===== src/rtl/serial_subtractor_pkg.sv =====
// Shared definitions for the bit-serial subtractor: default width and FSM states.
package serial_subtractor_pkg;

    localparam int DEFAULT_WIDTH = 8;

    typedef enum logic [1:0] {
        IDLE = 2'd0,
        BUSY = 2'd1,
        DONE = 2'd2
    } state_t;

endpackage


===== src/rtl/full_subtractor_cell.sv =====
// One-bit full subtractor: d = x - y - br, with borrow-out.
module full_subtractor_cell (
    input  logic x,
    input  logic y,
    input  logic br,
    output logic d,
    output logic br_next
);

    assign d       = x ^ y ^ br;
    assign br_next = (~x & y) | (~(x ^ y) & br);

endmodule


===== src/rtl/serial_subtractor.sv =====
// Bit-serial subtractor: computes a - b - bin one bit per enabled cycle, LSB first.
module serial_subtractor
    import serial_subtractor_pkg::*;
#(
    parameter int WIDTH = DEFAULT_WIDTH
) (
    input  logic             clk,
    input  logic             rst,
    input  logic             ena,
    input  logic             start,
    input  logic [WIDTH-1:0] a,
    input  logic [WIDTH-1:0] b,
    input  logic             bin,
    output logic             busy,
    output logic             done,
    output logic [WIDTH-1:0] diff,
    output logic             bout,
    output logic             ovf
);

    localparam int            CW   = (WIDTH > 1) ? $clog2(WIDTH) : 1;
    localparam logic [CW-1:0] LAST = CW'(WIDTH - 1);

    state_t           r_state;
    logic [WIDTH-1:0] r_a;
    logic [WIDTH-1:0] r_b;
    logic [WIDTH-1:0] r_shift;
    logic [WIDTH-1:0] r_diff;
    logic [CW-1:0]    r_cnt;
    logic             r_br;
    logic             r_busy;
    logic             r_done;
    logic             r_bout;
    logic             r_ovf;

    logic             w_x;
    logic             w_y;
    logic             w_d;
    logic             w_br_next;
    logic [WIDTH-1:0] w_shift_next;

    assign w_x          = r_a[r_cnt];
    assign w_y          = r_b[r_cnt];
    // New bit enters at the MSB; after WIDTH shifts bit i sits at position i.
    assign w_shift_next = {w_d, r_shift[WIDTH-1:1]};

    full_subtractor_cell u_cell (
        .x       (w_x),
        .y       (w_y),
        .br      (r_br),
        .d       (w_d),
        .br_next (w_br_next)
    );

    // Control FSM, datapath registers and registered outputs.
    always_ff @(posedge clk) begin
        if (rst) begin
            r_state <= IDLE;
            r_a     <= '0;
            r_b     <= '0;
            r_shift <= '0;
            r_diff  <= '0;
            r_cnt   <= '0;
            r_br    <= 1'b0;
            r_busy  <= 1'b0;
            r_done  <= 1'b0;
            r_bout  <= 1'b0;
            r_ovf   <= 1'b0;
        end else if (ena) begin
            case (r_state)
                IDLE: begin
                    r_done <= 1'b0;
                    if (start) begin
                        r_a     <= a;
                        r_b     <= b;
                        r_br    <= bin;
                        r_cnt   <= '0;
                        r_shift <= '0;
                        r_busy  <= 1'b1;
                        r_state <= BUSY;
                    end
                end
                BUSY: begin
                    r_shift <= w_shift_next;
                    r_br    <= w_br_next;
                    if (r_cnt == LAST) begin
                        r_cnt   <= '0;
                        r_busy  <= 1'b0;
                        r_done  <= 1'b1;
                        r_diff  <= w_shift_next;
                        r_bout  <= w_br_next;
                        r_ovf   <= (r_a[WIDTH-1] ^ r_b[WIDTH-1]) & (w_d ^ r_a[WIDTH-1]);
                        r_state <= DONE;
                    end else begin
                        r_cnt <= r_cnt + CW'(1);
                    end
                end
                DONE: begin
                    r_done  <= 1'b0;
                    r_state <= IDLE;
                end
                default: begin
                    r_busy  <= 1'b0;
                    r_done  <= 1'b0;
                    r_state <= IDLE;
                end
            endcase
        end
    end

    assign busy = r_busy;
    assign done = r_done;
    assign diff = r_diff;
    assign bout = r_bout;
    assign ovf  = r_ovf;

endmodule


===== config.mk =====
export PLATFORM = asap7
export DESIGN_NAME = serial_subtractor
export DESIGN_NICKNAME = d
export VERILOG_FILES = /design/src/rtl/serial_subtractor_pkg.sv /design/src/rtl/full_subtractor_cell.sv /design/src/rtl/serial_subtractor.sv
export SDC_FILE = /design/constraint.sdc
export NUM_CORES = 1
export LEC_CHECK = 0
export BUFFER_PORTS_ARGS = -buffer_cell BUFx2_ASAP7_75t_R
export CAP_MARGIN = 10
export CORE_ASPECT_RATIO = 0.8
export CORE_MARGIN = 1
export CORE_UTILIZATION = 41
export CORNER = TC
export DETAILED_ROUTE_END_ITERATION = 7
export SETUP_SLACK_MARGIN = 5.0
export SYNTH_ARGS = -nofsm -noshare
export SYNTH_HDL_FRONTEND = slang
export SYNTH_SLANG_ARGS = --single-unit

===== constraint.sdc =====
# times in ps, capacitances in fF
create_clock -name clk -period 312 [get_ports clk]
set_input_delay 0 -clock clk [delete_from_list [all_inputs] [get_ports clk]]
set_output_delay 0 -clock clk [all_outputs]
set_load 5 [all_outputs]

Yosys cells after proc, flatten, opt, wreduce, memory -nomap -nowiden
Cells that the tools add are included.
{"block": "totals", "inputBits": 21, "regBits": 42, "out_inout_bits": 12, "wordCells": 56}
{"block": "classes", "bitwise": 11, "reduce_logical": 8, "n_mux": 19, "n_lt_le_gt_ge": 1, "eq_ne": 5, "addsub": 1}
{"cell": "8-bit one-hot mux with 2 select lines", "n": 1}
{"cell": "3-bit AND reduction", "n": 4}
{"cell": "8-bit 2-to-1 mux", "n": 1}
{"cell": "1-bit 2-to-1 mux", "n": 7}
{"cell": "1-bit binary-select mux with 3-bit select", "n": 2}
{"cell": "3-bit 2-to-1 mux", "n": 2}
{"cell": "3-bit one-hot mux with 2 select lines", "n": 1}
{"cell": "3-bit by 4-bit < comparator with 1-bit output (second input constant)", "n": 1}
{"cell": "2-bit 2-to-1 mux", "n": 2}
{"cell": "2-bit != test (second input constant)", "n": 2}
{"cell": "2-bit one-hot mux with 2 select lines", "n": 1}
{"cell": "4-bit AND reduction", "n": 1}
{"cell": "1-bit XOR", "n": 4}
{"cell": "3-bit by 1-bit adder with 3-bit output (second input constant)", "n": 1}
{"cell": "1-bit AND", "n": 3}
{"cell": "3-bit == test (second input constant)", "n": 1}
{"cell": "1-bit NOT", "n": 3}
{"cell": "1-bit one-hot mux with 3 select lines", "n": 1}
{"cell": "2-bit by 1-bit == test with 1-bit output (second input constant)", "n": 1}
{"cell": "2-bit == test (second input constant)", "n": 1}
{"cell": "2-bit logical NOT", "n": 1}
{"cell": "1-bit one-hot mux with 2 select lines", "n": 1}
{"cell": "2-bit AND reduction", "n": 1}
{"cell": "2-bit nonzero test", "n": 1}
{"cell": "1-bit bitwise OR", "n": 1}

Depth between registers and ports, before layout
Gate-level depths: netlist of the first run.
{"block": "logic_depth", "word_depth": 7, "mapped_depth": 10, "ltp_nobuf": 9}

By module
Synthesis of the first run repeated with hierarchy kept, for this count alone.
{"block": "unflattened", "hier_cells": 212, "area_unflattened_um2": 28.708}
{"module": "serial_subtractor", "cells_each": 209, "area_per_inst_um2": 28.358, "seq_area_each_um2": 11.956, "instances": 1}
{"module": "full_subtractor_cell", "cells_each": 3, "area_per_inst_um2": 0.350, "seq_area_each_um2": 0.000, "instances": 1}

Worst setup path after synthesis of the first run
Ideal clock, no wire load.
{"block": "synth_timing", "path_kind": "flip-flop to flip-flop", "from": "reg r_cnt[1]", "to": "reg r_ovf, in the netlist ovf", "setup_time_ps": 17.8, "n_path_buf": 1, "slack_ps": -38.3, "stages_incl_launch_ff": 11, "t_arrival_ps": 332.5, "period_less_slack_ps": 350.3, "required_ps": 294.2, "cell_sequence": "DFFHQNx1 > BUFx2 > NAND2x1 > OA211x2 > OR3x1 > NAND2x1 > FAx1 > INVx1 > AND3x1 > OA21x2 > OA21x2"}
{"block": "synth_between", "elab_chain_len": 6, "word_cells_on_any_way": 10, "classes_between": "eq/ne: 1; mux: 4; bitwise: 4; reduce/logical: 1"}
{"item": "start: declaration", "line": "serial_subtractor.sv:29", "text": "logic [CW-1:0] r_cnt;"}
{"item": "start signal: assignment", "line": "serial_subtractor.sv:95", "text": "r_cnt <= r_cnt + CW'(1);"}
{"item": "1-bit binary-select mux with 3-bit select, on equally long branches", "line": "serial_subtractor.sv:42, serial_subtractor.sv:43"}
{"item": "1-bit 2-to-1 mux, on equally long branches", "line": "serial_subtractor.sv:42, serial_subtractor.sv:43"}
{"item": "1-bit XOR (*) (2 in a row)", "line": "full_subtractor_cell.sv:10", "text": "assign d = x ^ y ^ br;"}
{"item": "net u_cell.d", "line": "full_subtractor_cell.sv:6", "text": "output logic d,"}
{"item": "1-bit XOR (*)", "line": "serial_subtractor.sv:92", "text": "r_ovf <= (r_a[WIDTH-1] ^ r_b[WIDTH-1]) & (w_d ^ r_a[WIDTH-1]);"}
{"item": "1-bit AND (*)", "line": "serial_subtractor.sv:92"}
{"item": "end signal: assignment", "line": "serial_subtractor.sv:92"}
{"item": "end: declaration", "line": "serial_subtractor.sv:34", "text": "logic r_ovf;"}
Mark *: on every way through the listed nets, which the timed path passes. The rest lies on a longest branch. The select of a mux whose other input is x is not followed.
A chain may end at the register's enable or synchronous reset.

Worst setup path in the final report of the first run
Ends and elaborated chain as after synthesis.

==> impl_metrics.json, run 1 <==
{
  "crit_arrival_ps": 385,
  "maxCapViolations": 0,
  "hp-class": "input pin to flip-flop",
  "cpMostUsedCell": "OA21x2",
  "drt_iter0_markers": 33,
  "max_freq_ghz": 2.90,
  "initial_core_util_pct": 43.0,
  "die_w_um": 11.1,
  "placed_cells": 292,
  "fp-row-count": 26,
  "place_area_um2": 31.6,
  "nets": 310,
  "hold-worst-slack_ps": 1.80,
  "grt_util_all_layers_pct": 5.90,
  "vias_per_cell": 5.83,
  "finalNonFillerCells": 340,
  "finClkSkew_ps": 4.70,
  "tightest_slew_ps": 200,
  "synth_cell_types": 25,
  "cp_data_required_time_ps": 353,
  "cts_buffer_depth": 2,
  "cp-end-kind": "flip-flop",
  "ir_worst_vdd_v": 0.00222,
  "die_h_um": 9.31,
  "dp_hpwl_um": 310,
  "htreeDepth": 2,
  "core_area_um2": 63.7,
  "yosysTopAreaCell": "DFFHQNx1",
  "finalPower_mw": 0.296,
  "drt_pass1_iterations": 4,
  "place_ws_ps": -35.5,
  "clk_latency_ps": 53,
  "cts.clk_slew.worst_paths_ps": 36,
  "drt-total-wl_um": 475,
  "wl_per_cell_um": 1.40,
  "fin_crit_sh_pct": 110,
  "max_stage_delay_ps": 64,
  "nFillCells": 351,
  "p_per_area_nw_per_um2": 8400,
  "io_pins": 33,
  "critical_path_class": "flip-flop to flip-flop",
  "synth_area_um2": 27.4,
  "fin_crit_ps": 345,
  "fin_area_um2": 35.2,
  "die_area_um2": 104,
  "path_max_fanout": 17,
  "portBuffers": 32,
  "synth.most_common_cell": "DFFHQNx1",
  "finalSetupTns_ps": -77.0,
  "grt_max_degree": 37,
  "synthArstFlopShare_pct": 0,
  "grt_pass1_wl_um": 809,
  "place_congestion": 0.508,
  "report.final.setup_viol": 3,
  "violations": "negative setup slack",
  "synth_common_cells": "DFFHQNx1, OA211x2, NAND2x1",
  "crit_path_top_delay_cell": "DFFHQNx1",
  "syn_inst": 204,
  "grt_overflow": 0,
  "antenna_cells": 0,
  "ys_seq_elements": 41,
  "cts-root-buf": "BUFx2",
  "synth_top_area_share_pct": 43.6,
  "hold_violations": 0,
  "grt_pass1_vias": 1894,
  "slew_violations": 0,
  "path_cells": "BUFx6f -> NAND2x1 -> OA211x2 -> OR3x1 -> OA21x2 -> FAx1 -> INVx1 -> AND3x1 -> OA21x2 -> OA21x2",
  "rsz0062_at_grt": "yes",
  "yosys-top-cells-area": "DFFHQNx1, OA211x2, NAND2x1",
  "p_leak_nw": 32.9,
  "maxSlewHeadroom_pct": 37.6,
  "status": "complete, but fails checks",
  "ys.flop_type": "DFFHQNx1",
  "cts_tree": "done",
  "drt.antenna.violating_nets": 0,
  "area_growth_pct": 28.4,
  "ys_seq_area_share_pct": 43.6,
  "utilization_pct": 55.3,
  "reg2reg_setup_slack_ps": -33,
  "fin_ws_ps": -32.6,
  "ys.warnings.count": 1,
  "drive_above_1_share_pct": 52.1,
  "worstSetupStartpointType": "flip-flop",
  "cts_sinks": 41,
  "cts_made_buffers": 5,
  "vias": 1983,
  "post_synth.cell_area_avg_um2": 0.134,
  "synth_fp_nets": 226,
  "drc": 0
}
[repair_timing]
item / CTS / global route
endpoints found under the hold margin: 22 / 0
gates cloned: 0 / 0
hold buffers: 40 / 0
pin swaps: 2 / 0
setup endpoints to repair: 3 / 3
resized for setup: 0 / 0
setup buffers: 1 / 0
[kinds of logic (layout without fill, tap and decap cells)]
| kind of cell | after synthesis | count (layout) | synth area share [%] |
|---|---|---|---|
| compound gates | 61 | 61 | 27.0 |
| simple gates | 56 | 56 | 18.5 |
| buf+inv | 45 | 129 | 10.2 |
| flops | 41 | 41 | 43.6 |
| fa+ha+maj | 1 | 1 | 0.745 |
[report_power, final]
part | leakage [nW] | switching [mW] | internal [mW]
sequential | 9.09 | 0.00416 | 0.162
combinational | 23.3 | 0.0255 | 0.0308
clock | 0.546 | 0.0478 | 0.0254
total | 32.9 | 0.0775 | 0.218
[worst paths after layout]
kind                 start  cells after the start  endpoint
setup / recovery  r_cnt[1]                     10       ovf
setup reg to reg  r_cnt[1]                     10       ovf
hold reg to reg       busy                      1      busy
hold / removal         ena                      5      busy
[cell usage in the layout, fill, tap and decap left out]
| master | n |
|---|---|
| AND2x2 | 7 |
| AND3x1 | 2 |
| AO21x1 | 4 |
| AO221x1 | 1 |
| AOI211x1 | 4 |
| AOI21x1 | 2 |
| BUFx2 | 78 |
| BUFx3 | 17 |
| BUFx4f | 1 |
| BUFx6f | 3 |
| DFFHQNx1 | 41 |
| FAx1 | 1 |
| INVx1 | 29 |
| INVx2 | 1 |
| NAND2x1 | 34 |
| NAND2x2 | 1 |
| NOR2x1 | 3 |
| NOR3x1 | 1 |
| OA211x2 | 36 |
| OA21x2 | 4 |
| OAI21x1 | 3 |
| OAI22x1 | 7 |
| OR2x2 | 2 |
| OR3x1 | 5 |
| OR5x1 | 1 |
[sequential cells by signal, indices dropped and copies added (netlist names)]
register,cells
diff,8
r_a,8
r_b,8
r_shift,7
r_cnt,3
r_state,2
bout,1
busy,1
done,1
ovf,1
r_br,1
[layout make-up]
class	instances	area (µm²)	area share, %
sequential	41	12.0	34.0
timing repair buffer	92	7.17	20.4
multi-input combinational	118	12.7	36.0
tap	52	1.52	4.31
inverter	30	1.33	3.77
clock buffer	7	0.554	1.57
[worst max-delay path: cells and delay by family (launching register included)]
| kind | cells | cell delay, ps |
|---|---|---|
| AOI/OAI and AO/OA | 4 | 95 |
| adders and majority gates | 1 | 56 |
| buffers and inverters | 2 | 50 |
| DFF | 1 | 64 |
| and+or+nand+nor | 3 | 65 |
[layer usage]
metal | routed length [µm] | global-route usage, %
M2 | 212 | 14.2
M5 | 22 | 2.07
M7 | 0 | 0
M3 | 202 | 10.2
M4 | 37 | 2.53
M6 | 0 | 0
Power figures use the tool's default switching activity.
==> run 2, diff against run 1 <==
--- a/config.mk
+++ b/config.mk
@@ -5,7 +5,7 @@
 export SDC_FILE = /design/constraint.sdc
 export NUM_CORES = 1
 export LEC_CHECK = 0
-export BUFFER_PORTS_ARGS = -buffer_cell BUFx2_ASAP7_75t_R
+export BUFFER_PORTS_ARGS = -buffer_cell BUFx4_ASAP7_75t_R
 export CAP_MARGIN = 10
 export CORE_ASPECT_RATIO = 0.8
 export CORE_MARGIN = 1
==> run 2 against run 1 <==
  * The flow still finishes with violations (negative setup slack)
  * Sequential share of layout area down 1.1 points
  * First-iteration DRC count up 61%
  * Sequential cell count unchanged
==> impl_metrics.json, run 2 (synthesis gave the netlist of run 1 again) <==
{
  "status": "complete, but fails checks",
  "violations": "negative setup slack",
  "maxCapViolations": 0,
  "hp-class": "input pin to flip-flop",
  "cts.clk_slew.worst_paths_ps": 38,
  "ir_worst_vdd_v": 0.00225,
  "grt_pass1_wl_um": 840,
  "cts_tree": "done",
  "nFillCells": 346,
  "finalNonFillerCells": 343,
  "htreeDepth": 2,
  "fp-row-count": 26,
  "grt_overflow": 0,
  "p_per_area_nw_per_um2": 8370,
  "nets": 312,
  "grt_pass1_vias": 1943,
  "grt_max_degree": 37,
  "hold-worst-slack_ps": 3.70,
  "drt.antenna.violating_nets": 0,
  "core_area_um2": 63.7,
  "final_common_cell": "BUFx2",
  "path_max_fanout": 10,
  "antenna_cells": 0,
  "endpoint": "ovf",
  "grt_util_all_layers_pct": 6.14,
  "r2r-end": "ovf",
  "cts-root-buf": "BUFx2",
  "cp-end-kind": "flip-flop",
  "cts_buffer_depth": 2,
  "crit_arrival_ps": 392,
  "drive_above_1_share_pct": 52.6,
  "drt_iter0_markers": 53,
  "multi_input_area_um2": 12.7,
  "cp-startpoint": "r_cnt[1]",
  "tightest_slew_ps": 205,
  "max_freq_ghz": 2.85,
  "slew_violations": 0,
  "report.final.setup_viol": 3,
  "regArea_um2": 12.0,
  "place_ws_ps": -32.4,
  "fin_crit_sh_pct": 112,
  "reg2reg_setup_slack_ps": -39,
  "cp_data_required_time_ps": 354,
  "hold_violations": 0,
  "clk_latency_ps": 54,
  "die_area_um2": 104,
  "critical_path_class": "flip-flop to flip-flop",
  "die_h_um": 9.31,
  "portBuffers": 32,
  "wl_per_cell_um": 1.43,
  "drc": 0,
  "cts_made_buffers": 5,
  "final_cell_mix": "BUFx2, DFFHQNx1, OA211x2",
  "rsz0062_at_grt": "yes",
  "vias_per_cell": 5.89,
  "place_congestion": 0.512,
  "cts_sinks": 41,
  "placed_cells": 293,
  "maxSlewHeadroom_pct": 35.8,
  "vias": 2021,
  "io_pins": 33,
  "fin_area_um2": 36.4,
  "r2r_start": "r_cnt[1]",
  "finalSetupTns_ps": -93.1,
  "initial_core_util_pct": 43.0,
  "rr_worst_depth": 10,
  "drt_pass1_iterations": 4,
  "p_leak_nw": 35.4,
  "fin_ws_ps": -38.6,
  "die_w_um": 11.1,
  "dp_hpwl_um": 315,
  "drt-total-wl_um": 489,
  "finClkSkew_ps": 5.18,
  "worstSetupStartpointType": "flip-flop",
  "area_growth_pct": 32.7,
  "fin_crit_ps": 351,
  "place_area_um2": 32.7
}
[run 2: timing repair]
action / 4_1_cts / 5_1_grt
pin swaps: 4 / 3
setup buffers: 0 / 1
gates resized for setup: 0 / 0
endpoints found under the setup margin: 3 / 3
cloned: 1 / 0
hold buffers: 40 / 0
hold endpoints to repair: 22 / 0
[run 2: metal layers]
metal | vias up | part of all wire (%) | wire (µm) | GRT usage [%]
M7 | - | 0 | 0 | 0
M6 | 0 | 0 | 0 | 0
M5 | 0 | 4.1 | 20 | 2.07
M4 | 24 | 6.3 | 31 | 2.53
M3 | 66 | 44 | 217 | 10.7
M2 | 1074 | 45 | 220 | 14.9
M1 | 857 | - | - | -
[run 2: area by class of cell]
class | count | share of cell area (%)
multi-input cells | 118 | 34.8
repair buffers | 94 | 22.7
clock buffers | 7 | 1.52
clock inverters | 1 | 0.200
well taps | 52 | 4.17
flip-flops and latches | 41 | 32.9
inverters | 30 | 3.65
[run 2: how the worst min path moves through the flow]
stage,endpoint,slack [ps],depth (start not counted),startpoint
final,busy,4,5,ena
after global routing,busy,5,5,ena
after CTS,busy,4,5,ena
after detailed placement,r_cnt[2],25,2,rst
after global placement,r_cnt[2],25,2,rst
after floorplan,r_state[1],16,2,ena
[run 2: stage by stage]
step                util (%)  total power [mW]
floorplan                  -             0.209
global placement        51.3             0.224
detailed placement      51.3             0.224
CTS                     57.0             0.305
global route            57.1             0.315
finish                  57.1             0.305
[run 2: critical path, stage by stage (launching register included)]
cell      delay, ps
DFFHQNx1         67
BUFx6f           28
NAND2x1          10
OA211x2          35
OR3x1            34
NAND2x1          18
FAx1             57
INVx1            21
AND3x1           26
OA21x2           21
OA21x2           20
[run 2: power breakdown]
| part | internal (mW) | total [mW] | switching (mW) | leakage, nW |
|---|---|---|---|---|
| Combinational | 0.0351 | 0.0614 | 0.0262 | 25.7 |
| Clock | 0.0266 | 0.0771 | 0.0505 | 0.622 |
| Sequential | 0.162 | 0.166 | 0.00413 | 9.09 |
| Total | 0.224 | 0.305 | 0.0808 | 35.4 |
==> run 3, diff against run 2 <==
--- a/config.mk
+++ b/config.mk
@@ -11,7 +11,9 @@
 export CORE_MARGIN = 1
 export CORE_UTILIZATION = 41
 export CORNER = TC
+export CTS_BUF_LIST = BUFx4_ASAP7_75t_R BUFx8_ASAP7_75t_R
 export DETAILED_ROUTE_END_ITERATION = 7
+export REMOVE_ABC_BUFFERS = 1
 export SETUP_SLACK_MARGIN = 5.0
 export SYNTH_ARGS = -nofsm -noshare
 export SYNTH_HDL_FRONTEND = slang
==> run 3 against run 2 <==
  * The flow still finishes with violations (negative setup slack)
  * Via count down 1.6%
  * Cell count up 0.58%
  * Register-to-register slack better by 14 ps
  * Sequential cell count unchanged
  * Die area unchanged
  * Clock skew down 2.0 ps
  * First-iteration DRC count down 23%
  * Power up 7.1%
  * Highest routed layer unchanged
==> impl_metrics.json, run 3 (synthesis gave the netlist of run 1 again) <==
{
  "status": "complete, but fails checks",
  "violations": "negative setup slack",
  "placed_cells": 295,
  "initial_core_util_pct": 43.0,
  "drt.antenna.violating_nets": 0,
  "drt_iter0_markers": 41,
  "drc": 0,
  "cp_data_required_time_ps": 357,
  "hold-worst-slack_ps": 0.235,
  "drt-total-wl_um": 478,
  "rsz0062_at_grt": "yes",
  "grt_pass1_wl_um": 807,
  "maxSlewHeadroom_pct": 37.7,
  "clk_latency_ps": 56,
  "fin_crit_sh_pct": 108,
  "ir_worst_vdd_v": 0.00305,
  "drive_above_1_share_pct": 52.9,
  "portBuffers": 32,
  "die_h_um": 9.31,
  "wl_per_cell_um": 1.39,
  "io_pins": 33,
  "finalPower_mw": 0.326,
  "critical_path_class": "flip-flop to flip-flop",
  "drt_pass1_iterations": 4,
  "p_per_area_nw_per_um2": 8880,
  "final_cell_mix": "DFFHQNx1, BUFx2, BUFx4",
  "vias": 1989,
  "max_freq_ghz": 2.97,
  "grt_util_all_layers_pct": 6.00,
  "cts_tree": "done",
  "m4_usage_pct": 2.26,
  "crit_arrival_ps": 383,
  "finalNonFillerCells": 345,
  "fin_crit_ps": 337,
  "hold_violations": 0,
  "cts-root-buf": "BUFx4",
  "die_w_um": 11.1,
  "antenna_cells": 0,
  "cts.clk_slew.worst_paths_ps": 24,
  "finClkSkew_ps": 3.18,
  "cp-startpoint": "r_cnt[1]",
  "cp-end-kind": "flip-flop",
  "area_growth_pct": 34.0,
  "grt_pass1_vias": 1910,
  "rr_worst_depth": 10,
  "cts_sinks": 41,
  "busiest_layer": "M2",
  "htreeDepth": 2,
  "report.final.setup_viol": 3,
  "maxCapViolations": 0,
  "grtUsagem2_pct": 14.4,
  "final_common_cell": "DFFHQNx1",
  "dp_hpwl_um": 316,
  "grt_max_degree": 37,
  "tightest_slew_ps": 199,
  "core_area_um2": 63.7,
  "fin_ws_ps": -25.0,
  "r2r-end": "ovf",
  "die_area_um2": 104,
  "reg2reg_setup_slack_ps": -25,
  "grt_overflow": 0,
  "place_congestion": 0.506,
  "endpoint": "ovf",
  "cts_made_buffers": 5,
  "grt_util_m3_pct": 9.84,
  "hp-class": "input pin to flip-flop",
  "p_leak_nw": 36.2,
  "vias_per_cell": 5.77,
  "cts_buffer_depth": 2,
  "finalSetupTns_ps": -59.2,
  "path_max_fanout": 6,
  "worstSetupStartpointType": "flip-flop",
  "slew_violations": 0,
  "fp-row-count": 26,
  "nets": 314,
  "r2r_start": "r_cnt[1]",
  "utilization_pct": 57.7
}
-- run 3: cell count changes in the layout (fill, tap and decap cells not counted) --
cell / before / now
BUFx6f: 3 / 2
BUFx3: 18 / 23
BUFx8: 0 / 1
BUFx4f: 1 / 0
BUFx4: 32 / 38
BUFx2: 47 / 39
-- run 3: layout make-up --
class	count	area [µm²]
clock buffer	7	0.787
sequential	41	12.0
timing repair buffer	96	8.41
inverter	30	1.33
fill	349	26.9
clock inverter	1	0.0729
tap	52	1.52
multi-input combinational	118	12.7
-- run 3: per-stage QoR --
stage / worst slack [ps] / area (µm²)
2_1_floorplan: -69.5 / 26.0
3_3_place_gp: -26.9 / 32.8
3_5_place_dp: -31.8 / 32.8
4_1_cts: -29.3 / 36.6
5_1_grt: -36.1 / 36.7
6_report: -25.0 / 36.7
-- run 3: worst min-delay path by stage --
stage | startpoint | end | slack (ps) | cells after the start
after floorplan | rst | r_cnt[2] | -5 | 1
after global placement | rst | r_cnt[2] | 25 | 2
after detailed placement | rst | r_cnt[2] | 25 | 2
after CTS | rst | busy | 0.04 | 4
after global routing | rst | r_state[0] | 0.7 | 4
final | rst | busy | 0.2 | 4
-- run 3: power breakdown --
part	leakage, nW	switching, mW	internal [mW]
Sequential	9.09	0.00489	0.162
Clock	1.03	0.0514	0.0467
Combinational	26.1	0.0254	0.0355
Total	36.2	0.0817	0.245
-- run 3: routing by layer --
layer,vias up,wire (µm),share of wire (%)
M7,-,0,0
M6,0,0,0
M5,0,28,5.9
M4,26,30,6.3
M3,70,199,42
M2,1032,219,46
M1,861,-,-
-- run 3: worst max-delay path, cell delays in order (launching register included) --
cell and delay [ps]:
DFFHQNx1 60, BUFx3 28, NAND2x1 9, OA211x2 35, AO21x1 24, OA21x2 27, FAx1 54, INVx1 21
AND3x1 27, OA21x2 21, OA21x2 20
-- run 3: what timing repair did --
| action | CTS | global route |
|---|---|---|
| setup endpoints to repair | 3 | 3 |
| endpoints found under the hold margin | 22 | 0 |
| resized for setup | 0 | 0 |
| hold buffers | 39 | 0 |
| setup buffers | 1 | 2 |
| pin swaps | 5 | 1 |
